File: src/rtl/p4_share_arbiter.sv
// Round-robin arbiter sharing one external P4 adder among NREQ requesters, one op in flight.
// Optional: define P4_ARB_OVF_EN to add rsp_ovf, the signed overflow captured with the sum.
module p4_share_arbiter #(
    parameter int unsigned DWIDTH    = 32,
    parameter int unsigned NREQ      = 4,
    parameter int unsigned ADDER_LAT = 1,
    parameter int unsigned CNTW      = 16
) (
    input  logic                     clk,
    input  logic                     rst_n,
    input  logic [NREQ-1:0]          req_valid,
    output logic [NREQ-1:0]          req_ready,
    input  logic [NREQ*DWIDTH-1:0]   req_a,
    input  logic [NREQ*DWIDTH-1:0]   req_b,
    input  logic [NREQ-1:0]          req_cin,
    output logic [DWIDTH-1:0]        add_a,
    output logic [DWIDTH-1:0]        add_b,
    output logic                     add_cin,
    input  logic [DWIDTH-1:0]        add_s,
    input  logic                     add_cout,
    output logic                     rsp_valid,
    input  logic                     rsp_ready,
    output logic [DWIDTH-1:0]        rsp_sum,
    output logic                     rsp_cout,
    output logic [$clog2(NREQ)-1:0]  rsp_id,
    output logic                     busy,
    output logic [CNTW-1:0]          op_count
`ifdef P4_ARB_OVF_EN
    ,
    output logic                     rsp_ovf
`endif
);
    localparam int unsigned IDW  = $clog2(NREQ);
    localparam int unsigned LATW = (ADDER_LAT > 1) ? $clog2(ADDER_LAT) : 1;

    typedef enum logic [1:0] {StIdle, StExec, StResp} state_e;

    state_e            state_q, state_d;
    logic [IDW-1:0]    ptr_q, ptr_d;
    logic [LATW-1:0]   cnt_q, cnt_d;
    logic [DWIDTH-1:0] a_q, a_d, b_q, b_d, sum_q, sum_d;
    logic              cin_q, cin_d, cout_q, cout_d, vld_q, vld_d;
    logic [IDW-1:0]    id_q, id_d;
    logic [CNTW-1:0]   opc_q, opc_d;

    logic [DWIDTH-1:0] a_arr [NREQ];
    logic [DWIDTH-1:0] b_arr [NREQ];
    logic              grant_vld;
    logic [IDW-1:0]    grant_idx, scan_idx;

    for (genvar i = 0; i < NREQ; i++) begin : g_unpack
        assign a_arr[i] = req_a[i*DWIDTH +: DWIDTH];
        assign b_arr[i] = req_b[i*DWIDTH +: DWIDTH];
    end

    // Scan from the highest rotation offset down so the one nearest the pointer wins.
    always_comb begin
        grant_vld = 1'b0;
        grant_idx = '0;
        scan_idx  = '0;
        for (int k = int'(NREQ) - 1; k >= 0; k--) begin
            scan_idx = IDW'((int'(ptr_q) + k) % int'(NREQ));
            if (req_valid[scan_idx]) begin
                grant_vld = 1'b1;
                grant_idx = scan_idx;
            end
        end
    end

`ifdef P4_ARB_OVF_EN
    logic ovf_q, ovf_d;
`endif

    always_comb begin
        state_d   = state_q;
        ptr_d     = ptr_q;
        cnt_d     = cnt_q;
        a_d       = a_q;
        b_d       = b_q;
        cin_d     = cin_q;
        id_d      = id_q;
        sum_d     = sum_q;
        cout_d    = cout_q;
        vld_d     = vld_q;
        opc_d     = opc_q;
        req_ready = '0;
`ifdef P4_ARB_OVF_EN
        ovf_d     = ovf_q;
`endif
        unique case (state_q)
            StIdle: begin
                if (grant_vld) begin
                    req_ready = rst_n ? (NREQ'(1) << grant_idx) : '0;
                    a_d       = a_arr[grant_idx];
                    b_d       = b_arr[grant_idx];
                    cin_d     = req_cin[grant_idx];
                    id_d      = grant_idx;
                    ptr_d     = (grant_idx == IDW'(NREQ - 1)) ? '0 : grant_idx + 1'b1;
                    cnt_d     = LATW'(ADDER_LAT - 1);
                    state_d   = StExec;
                end
            end
            StExec: begin
                if (cnt_q != '0) begin
                    cnt_d = cnt_q - 1'b1;
                end else begin
                    sum_d   = add_s;
                    cout_d  = add_cout;
                    vld_d   = 1'b1;
                    state_d = StResp;
`ifdef P4_ARB_OVF_EN
                    ovf_d   = (a_q[DWIDTH-1] == b_q[DWIDTH-1]) &&
                              (add_s[DWIDTH-1] != a_q[DWIDTH-1]);
`endif
                end
            end
            StResp: begin
                if (rsp_ready) begin
                    vld_d   = 1'b0;
                    opc_d   = opc_q + 1'b1;
                    state_d = StIdle;
                end
            end
            default: state_d = StIdle;
        endcase
    end

    always_ff @(posedge clk or negedge rst_n) begin
        if (!rst_n) begin
            state_q <= StIdle;
            ptr_q   <= '0;
            cnt_q   <= '0;
            a_q     <= '0;
            b_q     <= '0;
            cin_q   <= 1'b0;
            id_q    <= '0;
            sum_q   <= '0;
            cout_q  <= 1'b0;
            vld_q   <= 1'b0;
            opc_q   <= '0;
`ifdef P4_ARB_OVF_EN
            ovf_q   <= 1'b0;
`endif
        end else begin
            state_q <= state_d;
            ptr_q   <= ptr_d;
            cnt_q   <= cnt_d;
            a_q     <= a_d;
            b_q     <= b_d;
            cin_q   <= cin_d;
            id_q    <= id_d;
            sum_q   <= sum_d;
            cout_q  <= cout_d;
            vld_q   <= vld_d;
            opc_q   <= opc_d;
`ifdef P4_ARB_OVF_EN
            ovf_q   <= ovf_d;
`endif
        end
    end

    assign add_a     = a_q;
    assign add_b     = b_q;
    assign add_cin   = cin_q;
    assign rsp_valid = vld_q;
    assign rsp_sum   = sum_q;
    assign rsp_cout  = cout_q;
    assign rsp_id    = id_q;
    assign op_count  = opc_q;
    assign busy      = (state_q != StIdle);
`ifdef P4_ARB_OVF_EN
    assign rsp_ovf   = ovf_q;
`endif

endmodule

File: config.mk
export PLATFORM = ihp-sg13g2
export DESIGN_NAME = p4_share_arbiter
export DESIGN_NICKNAME = d
export VERILOG_FILES = /design/src/rtl/p4_share_arbiter.sv
export SDC_FILE = /design/constraint.sdc
export NUM_CORES = 1
export LEC_CHECK = 0
export ABC_AREA = 1
export BUFFER_PORTS_ARGS = -buffer_cell sg13g2_buf_2
export CORE_ASPECT_RATIO = 1.75
export CORE_MARGIN = 35
export CORE_UTILIZATION = 42
export DETAILED_ROUTE_END_ITERATION = 7
export HOLD_SLACK_MARGIN = 0.12
export PLACE_DENSITY = 0.75
export SYNTH_ARGS = -nofsm -noshare
export SYNTH_HDL_FRONTEND = slang
export SYNTH_SLANG_ARGS = --single-unit
File: constraint.sdc
create_clock -name clk -period 1.3 [get_ports clk]
set_input_delay 0.13 -clock clk [delete_from_list [all_inputs] [get_ports clk]]
set_output_delay 0.13 -clock clk [all_outputs]
set_load 0.1 [all_outputs]
Yosys cells after proc, flatten, opt, wreduce, memory -nomap -nowiden. Index checks and enable logic that the tools add are counted. W data, S select, Z words.

Magnitude comparators: 6. Add/subtract/negate cells: 6. Muxes and demuxes: 38. Eq/ne operators: 6. Reductions and logical operators: 10. Bitwise logic cells: 2. Shift-type cells: 1.

Operators by type and width (count): $bmux W32 S2 (2); $mux W32 (4); $add A16 B1 Y16 const B (1); $mux W2 (8); $lt A2 B3 Y1 const B (5); $mux W1 (13); $mux W4 (3); $bmux W1 S2 (5); $reduce_and A2 Y1 (4); $ne A2 B2 Y1 const B (3); $pmux W2 S3 (1); $reduce_and A3 Y1 (2); $reduce_bool A2 Y1 (3); $add A2 B1 Y2 const B (2); $add A2 B2 Y2 const B (2); $eq A2 B2 Y1 const B (2); $pmux W1 S2 (2); $shl A1 B2 Y4 const A (1); $ge A3 B3 Y1 const B (1); $not A2 Y3 (1); $eq A2 B1 Y1 const B (1); $logic_not A2 Y1 (1); $not A1 Y1 (1); $sub A1 B1 Y1 const B (1).

Bits in registers: 122. Output and inout bits: 122. Word-level logic and storage cells: 80.

Longest topological paths before layout. Gate-level depths: netlist (run 1).

Depth in word-level cells: 11. Depth in mapped cells: 15.

Worst setup path before layout (run 1). OpenSTA, ideal clock, no wires.

Path kind: flip-flop to output port. From: register state_q[0]. To: output port req_ready[0]. Arrival time: 2.487 ns. Stages on the path, launching flop included: 8. Slack: -1.317 ns. Cell sequence: dfrbpq_1 inv_1 nand2_1 nor2b_1 buf_1 inv_1 buf_1 nor4_1.

Longest elaborated chain between the ends: 2.

RTL lines: start, declared (RTL line 38) `state_e state_q, state_d;`; start signal, assigned (RTL line 130) `state_q <= StIdle;`; start signal, assigned (RTL line 145) `state_q <= state_d;`; $logic_not A2 Y1 (RTL line 90) `unique case (state_q)`; $mux W4 (RTL line 90); end, declared (RTL line 12) `output logic [NREQ-1:0] req_ready,`.

No other way between the ends.

Final worst setup path (run 1).
From: register ptr_q[0]. To: output port req_ready[1].

Longest elaborated chain between the ends: 11.

RTL lines: start, declared (RTL line 39) `logic [IDW-1:0] ptr_q, ptr_d;`; start signal, assigned (RTL line 146) `ptr_q <= ptr_d;`; $add A2 B2 Y2 (RTL line 62) `scan_idx = IDW'((int'(ptr_q) + k) % int'(NREQ));`; $bmux W1 S2 (RTL line 63) `if (req_valid[scan_idx]) begin`; $mux W1 (implied by the code) (RTL line 63); $mux W2 (4 in series) (RTL line 63); $shl A1 B2 Y4 (RTL line 93) `req_ready = rst_n ? (NREQ'(1) << grant_idx) : '0;`; $mux W4 (RTL line 93); $mux W4 (*) (RTL line 92) `if (grant_vld) begin`; $mux W4 (*) (RTL line 90).

Mark *: on every way between the ends. The rest lies on a longest branch, timed or not. The select of a mux whose other input is x is not followed.

==> summary.md, run 1 <==
| Metric | Value |
|---|---|
| Top cells by count, synth | nand2_1, nor2_1, dfrbpq_1 |
| Initial DRC Count | 1547 |
| Clock transition at the register clock pins on the worst setup and hold paths after CTS | approximately 0.03 ns |
| Violations in the final reports | max-fanout violations, negative setup slack |
| Library cell with the highest instance count after synthesis | nand2_1 |
| Number of hold violations in the final report | 0 |
| Setup-violating endpoint count in the final report | 80 |
| Placed Cells | ~1400 |
| Critical Path Source Type | register |
| CTS H-tree lvls | 5 |
| Reg2Reg Depth | 18 |
| Switching power total | 18.9 mW |
| Y dimension of the die | 295 µm |
| Starting density of the core | 0.433 |
| Die boundary width | ~200 µm |
| Routed length on Metal3 | between 30000 and 40000 µm |
| Num Clock Sinks | 121 |
| Leakage | ~530 nW |
| Area fraction of the dominant cell type after synthesis | 0.488 |
| Power Internal | about 22 mW |
| Cell area power density | 1580 mW/mm² |
| Hold path depth | 5 |
| Origin of the worst min-delay path | req_b[9] |
| Result of the run | finished with violations |
| Vias/cell | just under 7 |
| Post-synth net total | between 1000 and 1500 |
| Post-Layout Inst Area | around 0.026 mm² |
| Post-Route Hold Slack | 0.182 ns |
| Maximum clock frequency | around 0.49 GHz |
| Share of final-layout standard cells stronger than drive strength 1 | 0.454 |
| Least setup slack across all paths after layout | -0.749 ns |
| Slack of the worst reg-to-reg path | -0.72 ns |
| Pin count of the biggest net entering global routing | 17 |
| Number of tap cells inserted | 0 |
| Number of DRC violations after detailed routing | 0 |
| Worst voltage drop across the vdd grid | roughly 0.037 V |
| Data required time at the worst endpoint | around 1.2 ns |
| Slew at the pin closest to its max-slew limit | 0.320 ns |
| Fraction of the cycle the final worst path needs | 1.58 |
| Sequential fraction of design power | 0.206 |
| Area growth syn-to-layout | 114% |
| Tmin final | approximately 2 ns |
| Relative contribution of combinational cells to total power | 0.661 |
| Antenna Violating Nets Remaining | 0 |
| First-pass GRT wire length | between 100000 and 150000 µm |
| Worst flop-to-flop path startpoint | ptr_q[0]$_DFFE_PN0P_ |
| Master cell of the clock root buffer | buf_8 |
| Routed wire length | about 83000 µm |
| Number of top-level pins | 422 |
| Sequential cell area fraction in the yosys report | 0.488 |
| RSZ-0062 raised after global routing | yes |
| Post-DP HPWL | just under 40000 µm |
| # port buffers | 421 |
| Maximum root-to-sink buffer count | 3 |
| Initial antenna violation count | 0 |
| TritonCTS clock tree | done |
| Worst slew margin | 0.872 |
| Switching power share of the total | 0.460 |
| Number of filler instances in the final layout | ~570 |
| Class of the worst hold path | input pin to register |
| Largest area contributor in the netlist | dfrbpq_1 |
| Largest cells by area after synthesis | dfrbpq_1, nand2_1, nor2_1 |
| Vias in the first global route | about 11000 |
| Overall power consumption | 41.1 mW |
| Max_cap viols | 0 |
| Kind of end point of the critical path | output port |
| CP Data Arrival Time | ~1.9 ns |
| Worst clock skew on the final layout | a little under 0.008 ns |
| Die outline area | slightly below 0.06 mm² |
| Post-synthesis instance total | approximately 840 |
| Post-layout util | 0.925 |
| Global-route congestion overflow total | 0 |
| Count of placed standard cells in the final layout, fillers left out | 1751 |
| Placed instance area | 0.0179 mm² |
| Most common flop cell mapped by yosys | dfrbpq_1 |
| Path type of the worst setup path | register to output port |
| Total routed wire length on the Metal2 layer | 34600 µm |
| #FFs+latches synth | ~120 |
| Storage element area | between 0.005 and 0.006 mm² |
| Unique cell type count in the Yosys netlist | 24 |
| Yosys warning total | 1 |
| Cell Area, Synth | 0.0122 mm² |
| Area of the core region | between 0.02 and 0.03 mm² |
| Routability congestion estimate from global placement | 0.613 |
| Fin. max-slew vios | 0 |
| Number of max-fanout violations in the final report | 1 |
| Std cell rows | between 50 and 60 |
| Area taken by multi-input logic gates | about 0.0064 mm² |
| Clock network fraction of total power | 0.132 |
| Summed negative setup slack over all endpoints | -44.89 ns |
| Post-layout net count | 2045 |
| Routed vias | 12058 |
| Sum of Metal4 wire segment lengths after detailed routing | 16300 µm |
| Worst Path Max Fanout | 7 |
| Ant. Diodes | 0 |
| GR Util All Layers | 0.166 |
| Worst-Skew Late Latency | about 0.37 ns |
| CTS Buf Count | 49 |
| Post-synthesis average cell area | between 10 and 15 µm² |
| DR WL/cell | 47.4 µm |
| Launching element of the worst setup path | ptr_q[0]$_DFFE_PN0P_ |
| Number of iterations in the first detailed-routing pass | 5 |
| Placement-stage worst setup slack | -0.236 ns |
-- worst paths after layout --
check / to
max in group asynchronous: add_b[9]$_DFFE_PN0P_
setup / recovery: req_ready[1]
setup reg to reg: add_a[27]$_DFFE_PN0P_
min in group asynchronous: add_b[15]$_DFFE_PN0P_
hold / removal: add_b[9]$_DFFE_PN0P_
hold reg to reg: op_count[3]$_DFFE_PN0P_
-- sequential cells by signal, indices dropped and copies added, names as in the netlist --
| signal | flops |
|---|---|
| rsp_cout | 1 |
| rsp_id | 2 |
| state_q | 2 |
| rsp_sum | 32 |
| rsp_valid | 1 |
| add_a | 32 |
| op_count | 16 |
| add_cin | 1 |
| ptr_q | 2 |
| add_b | 32 |
-- critical path, cell delays in order, from the launching register on --
cell      delay (ns)
dfrbpq_2        0.22
buf_8           0.10
nand2_2         0.05
o21ai_1         0.06
buf_2           0.12
buf_1           0.08
nand2b_1        0.09
nand3_1         0.11
nand2_2         0.10
nand2_2         0.05
nand2_2         0.06
buf_2           0.10
nor4_2          0.25
buf_16          0.16
-- logic make-up (layout without fill, tap and decap cells) --
| kind of cell | after synthesis | count (layout) | share of synthesized area |
|---|---|---|---|
| AND/OR/NAND/NOR | 514 | 514 | 0.335 |
| flip-flops | 121 | 121 | 0.488 |
| multiplexers | 33 | 33 | 0.0493 |
| XOR/XNOR | 11 | 11 | 0.0131 |
| AO/OA/AOI/OAI | 83 | 83 | 0.0627 |
| buffers and inverters | 73 | 989 | 0.0525 |
-- area by class of cell --
cell class	instances	area share
Clock inverter	7	0.00147
Inverter	25	0.00607
Timing Repair Buffer	907	0.460
Clock buffer	50	0.0581
Multi-Input combinational cell	641	0.246
Sequential cell	121	0.229
-- repair_timing --
| action | CTS | global route |
|---|---|---|
| setup buffers | 26 | 25 |
| setup endpoints to repair | 72 | 81 |
| gates resized for setup | 97 | 99 |
| pin swaps | 31 | 28 |
| hold endpoints to repair | 99 | 4 |
| hold buffers | 288 | 4 |
-- metal layers --
metal   part of all wire  track usage
Metal5            0.0016            0
Metal4              0.20       0.0574
Metal3              0.39        0.225
Metal2              0.42        0.408
-- power by group through the flow --
stage	combinational, mW	sequential, mW	clock [mW]
finish	27.2	8.48	5.43
global route	27.9	8.52	5.57
CTS	22.9	8.20	5.21
detailed placement	19.2	8.18	0
global placement	19.1	8.14	0
floorplan	9.05	13.6	0
-- layout by cell type (no fill, tap or decap), drive strengths merged --
cell type / Yosys / routed
dfrbpq: 121 / 121
o21ai: 6 / 6
nor2b: 69 / 69
xnor2: 6 / 6
xor2: 5 / 5
nand2b: 2 / 2
nor4: 4 / 4
a21o: 1 / 1
dlygate4sd3: 0 / 292
inv: 25 / 32
nor2: 146 / 146
buf: 48 / 665
mux2: 33 / 33
nand4: 2 / 2
nand3: 72 / 72
nor3: 4 / 4
a21oi: 76 / 76
nand2: 215 / 215
Note: power is estimated with default switching activity, not from simulation.
==> run 2: changes to the inputs <==
--- a/config.mk
+++ b/config.mk
@@ -5,11 +5,10 @@
 export SDC_FILE = /design/constraint.sdc
 export NUM_CORES = 1
 export LEC_CHECK = 0
-export ABC_AREA = 1
 export BUFFER_PORTS_ARGS = -buffer_cell sg13g2_buf_2
 export CORE_ASPECT_RATIO = 1.75
 export CORE_MARGIN = 35
-export CORE_UTILIZATION = 42
+export CORE_UTILIZATION = 44
 export DETAILED_ROUTE_END_ITERATION = 7
 export HOLD_SLACK_MARGIN = 0.12
 export PLACE_DENSITY = 0.75
==> run 2 against run 1 <==
  * The run still ends with max-fanout violations, negative setup slack unresolved
  * Via count rose by 8.7%
  * Flip-flop and latch count stayed put
  * Synthesized cell count grew 3.6%
  * Sequential power is 4.0% lower
  * Wire length is essentially flat
  * Utilization is 7.1 points lower
  * Combinational power is 39% lower
  * Cell area rose by 7.8%
  * Power shrank 27%
  * Area after synthesis grew 20%
  * Critical path type is now register to register
  * Critical endpoint is now add_b[1]$_DFFE_PN0P_
  * Largest cell class unchanged
==> summary.md, run 2 <==
| Metric | Value |
|---|---|
| Post-synth net total | 1165 (+2.6%) |
| Routed vias | 13104 (+8.7%) |
| Data required time at the worst endpoint | 1.54 ns (+0.37 ns) |
| Die boundary width | 208 µm (+4.7%) |
| Leakage | 726 nW (+36%) |
| Number of tap cells inserted | 0 (unchanged) |
| Worst-Skew Late Latency | 0.38 ns (about the same) |
| Path type of the worst setup path | register to register |
| Std cell rows | 63 (+8.6%) |
| Launching element of the worst setup path | ptr_q[1]$_DFFE_PN0P_ |
| Total routed wire length on the Metal2 layer | 36500 µm (+5.7%) |
| Share of final-layout standard cells stronger than drive strength 1 | 0.367 (-0.0874) |
| #FFs+latches synth | 121 (unchanged) |
| Unique cell type count in the Yosys netlist | 31 (+29%) |
| Highest layer used for signal routing | Metal5 |
| Initial DRC Count | 1886 (+22%) |
| Routed wire length | 83100 µm (about the same) |
| Most common flop cell mapped by yosys | dfrbpq_1 |
| Number of iterations in the first detailed-routing pass | 5 (unchanged) |
| TritonCTS clock tree | done |
| Fraction of the cycle the final worst path needs | 1.26 (-0.320) |
| Antenna Violating Nets Remaining | 0 (unchanged) |
| Initial antenna violation count | 0 (unchanged) |
| Most common cell after layout, fill and taps aside | buf_2 |
| Vias in the first global route | 12039 (+9.8%) |
| # port buffers | 421 (unchanged) |
| Fin. max-slew vios | 0 (unchanged) |
| Die outline area | 0.0647 mm² (+10%) |
| Result of the run | finished with violations |
| Num Clock Sinks | 121 (unchanged) |
| Post-Route Hold Slack | 0.146 ns (-0.0357 ns) |
| Number of DRC violations after detailed routing | 0 (unchanged) |
| Ant. Diodes | 0 (unchanged) |
| CTS Buf Count | 49 (unchanged) |
| Area fraction of the dominant cell type after synthesis | 0.405 (-0.0825) |
| Master cell of the clock root buffer | buf_8 |
| Area growth syn-to-layout | 91.6% |
| Worst slew margin | 0.897 (+0.0250) |
| Violations in the final reports | max-fanout violations, negative setup slack |
| DR WL/cell | 46.1 µm (-2.8%) |
| Origin of the worst min-delay path | req_valid[2] |
| Tmin final | 1.63 ns (-0.416 ns) |
| Worst flop-to-flop path startpoint | ptr_q[1]$_DFFE_PN0P_ |
| Routability congestion estimate from global placement | 0.618 (+0.82%) |
| Yosys warning total | 1 (unchanged) |
| Global-route congestion overflow total | 0 (unchanged) |
| Slew at the pin closest to its max-slew limit | 0.258 ns (-0.0627 ns) |
| Pin count of the biggest net entering global routing | 17 (unchanged) |
| CTS H-tree lvls | 5 (unchanged) |
| Area of the core region | 0.0328 mm² (+17%) |
| Number of hold violations in the final report | 0 (unchanged) |
| CP Data Arrival Time | 1.88 ns (-0.04 ns) |
| Post-synthesis instance total | 865 (+3.6%) |
| Placement-stage worst setup slack | -0.188 ns (+0.0481 ns) |
| Maximum clock frequency | 0.612 GHz (+26%) |
| Cell Area, Synth | 0.0146 mm² (+20%) |
| Maximum root-to-sink buffer count | 3 (unchanged) |
| First-pass GRT wire length | 106000 µm (+3.8%) |
| Starting density of the core | 0.446 (+0.0134) |
| Number of top-level pins | 422 (unchanged) |
| RSZ-0062 raised after global routing | yes |
| Sum of Metal4 wire segment lengths after detailed routing | 14000 µm (-14%) |
| Routed length on Metal3 | 32300 µm (+0.73%) |
| Post-synthesis average cell area | 16.9 µm² (+16%) |
| Worst voltage drop across the vdd grid | 0.0242 V (-34%) |
| Number of filler instances in the final layout | 817 (+44%) |
| Top cells by count, synth | o21ai_1, nand3b_1, dfrbpq_1 |
| GR Util All Layers | 0.153 (-0.0130) |
| Post-DP HPWL | 45900 µm (+16%) |
| Post-layout net count | 2098 (+2.6%) |
| Number of max-fanout violations in the final report | 1 (unchanged) |
| Largest area contributor in the netlist | dfrbpq_1 |
| Kind of end point of the critical path | register |
| Y dimension of the die | 311 µm (+5.5%) |
| Commonest cells after routing, fill and taps aside | buf_2, dlygate4sd3_1, o21ai_1 |
| Class of the worst hold path | input pin to register |
| Cell area power density | 1080 mW/mm² (-32%) |
| Worst Path Max Fanout | 8 (+1) |
| Vias/cell | 7.27 (+5.5%) |
| Library cell with the highest instance count after synthesis | o21ai_1 |
| Clock transition at the register clock pins on the worst setup and hold paths after CTS | 0.03 ns (about the same) |
| Sequential cell area fraction in the yosys report | 0.405 (-0.0825) |
| Critical Path Source Type | register |
| Summed negative setup slack over all endpoints | -13.59 ns (+31.30 ns) |
| Least setup slack across all paths after layout | -0.333 ns (+0.416 ns) |
| Worst clock skew on the final layout | 0.0109 ns (+0.00293 ns) |
| Setup-violating endpoint count in the final report | 69 (-14%) |
| Max_cap viols | 0 (unchanged) |
| Largest cells by area after synthesis | dfrbpq_1, nand3b_1, o21ai_1 |
[run 2: cell count changes after synthesis, sizes merged, moves of 65 or more]
cell,previous run,this run
a221oi,0,66
or3,0,65
nor2,146,3
nand2,215,12
nand3b,0,131
nand3,72,5
and2,0,71
nor2b,69,3
o21ai,6,135
[run 2: metal layers]
| layer | vias to the layer above | track usage |
|---|---|---|
| Metal5 | - | 0.000383 |
| Metal4 | 67 | 0.0456 |
| Metal3 | 1460 | 0.210 |
| Metal2 | 6396 | 0.375 |
| Metal1 | 5181 | - |
[run 2: layout make-up]
class                           count  area, µm²  share of cell area
Sequential cell                   121       5950               0.212
Timing Repair Buffer              990      13200               0.469
Clock inverter                      7       38.1             0.00136
Clock buffer                       49       1500              0.0537
Inverter                            8       49.0             0.00175
Multi-Input combinational cell    628       7340               0.262
[run 2: timing repair]
item / in CTS / in global routing
gates resized for setup: 96 / 90
endpoints found under the setup margin: 47 / 79
hold buffers: 296 / 0
pin swaps: 74 / 133
cloned: 0 / 0
hold endpoints to repair: 105 / 0
setup buffers: 27 / 21
[run 2: power breakdown]
group / switching, mW / total, mW / internal [mW]
Combinational: 10.6 / 16.7 / 6.04
Sequential: 0.742 / 8.14 / 7.39
Clock: 1.67 / 5.34 / 3.66
[run 2: metrics by stage]
stage / std cells / cell area (µm²) / power, mW / util
floorplan: 865 / 14700 / 17.9 / -
global placement: 1403 / 19500 / 21.5 / 0.595
detailed placement: 1404 / 19500 / 21.6 / 0.596
CTS: 1782 / 26900 / 28.1 / 0.820
global route: 1803 / 28000 / 30.9 / 0.854
finish: 1803 / 28000 / 30.2 / 0.854
[run 2: final timing paths]
| kind | endpoint | slack [ns] | cells past startpoint |
|---|---|---|---|
| worst max-delay path | add_b[1]$_DFFE_PN0P_ | -0.33 | 12 |
| worst min-delay path | state_q[0]$_DFFE_PN0P_ | 0.15 | 4 |
| worst max register to register | add_b[1]$_DFFE_PN0P_ | -0.33 | 12 |
| worst min register to register | op_count[0]$_DFFE_PN0P_ | 0.29 | 1 |
| max in group asynchronous | add_cin$_DFFE_PN0P_ | 0.18 | 5 |
| min in group asynchronous | op_count[5]$_DFFE_PN0P_ | 0.19 | 2 |
[run 2: critical path, stage by stage (launching register included)]
cell and delay (ns):
dfrbpq_2 0.20, nand2_2 0.06, a221oi_1 0.19, buf_8 0.12, buf_2 0.07, buf_8 0.07, buf_16 0.08, buf_16 0.09
buf_16 0.08, buf_8 0.07, o21ai_1 0.09, a221oi_1 0.21, or3_1 0.15
[run 2: logic make-up after synthesis]
logic type             Yosys count  share of synthesized area
AND/OR/NAND/NOR                307                      0.240
AO/OA/AOI/OAI                  271                      0.193
flip-flops                     121                      0.405
buffers and inverters          116                      0.104
multiplexers                    33                     0.0409
XOR/XNOR                        17                     0.0169
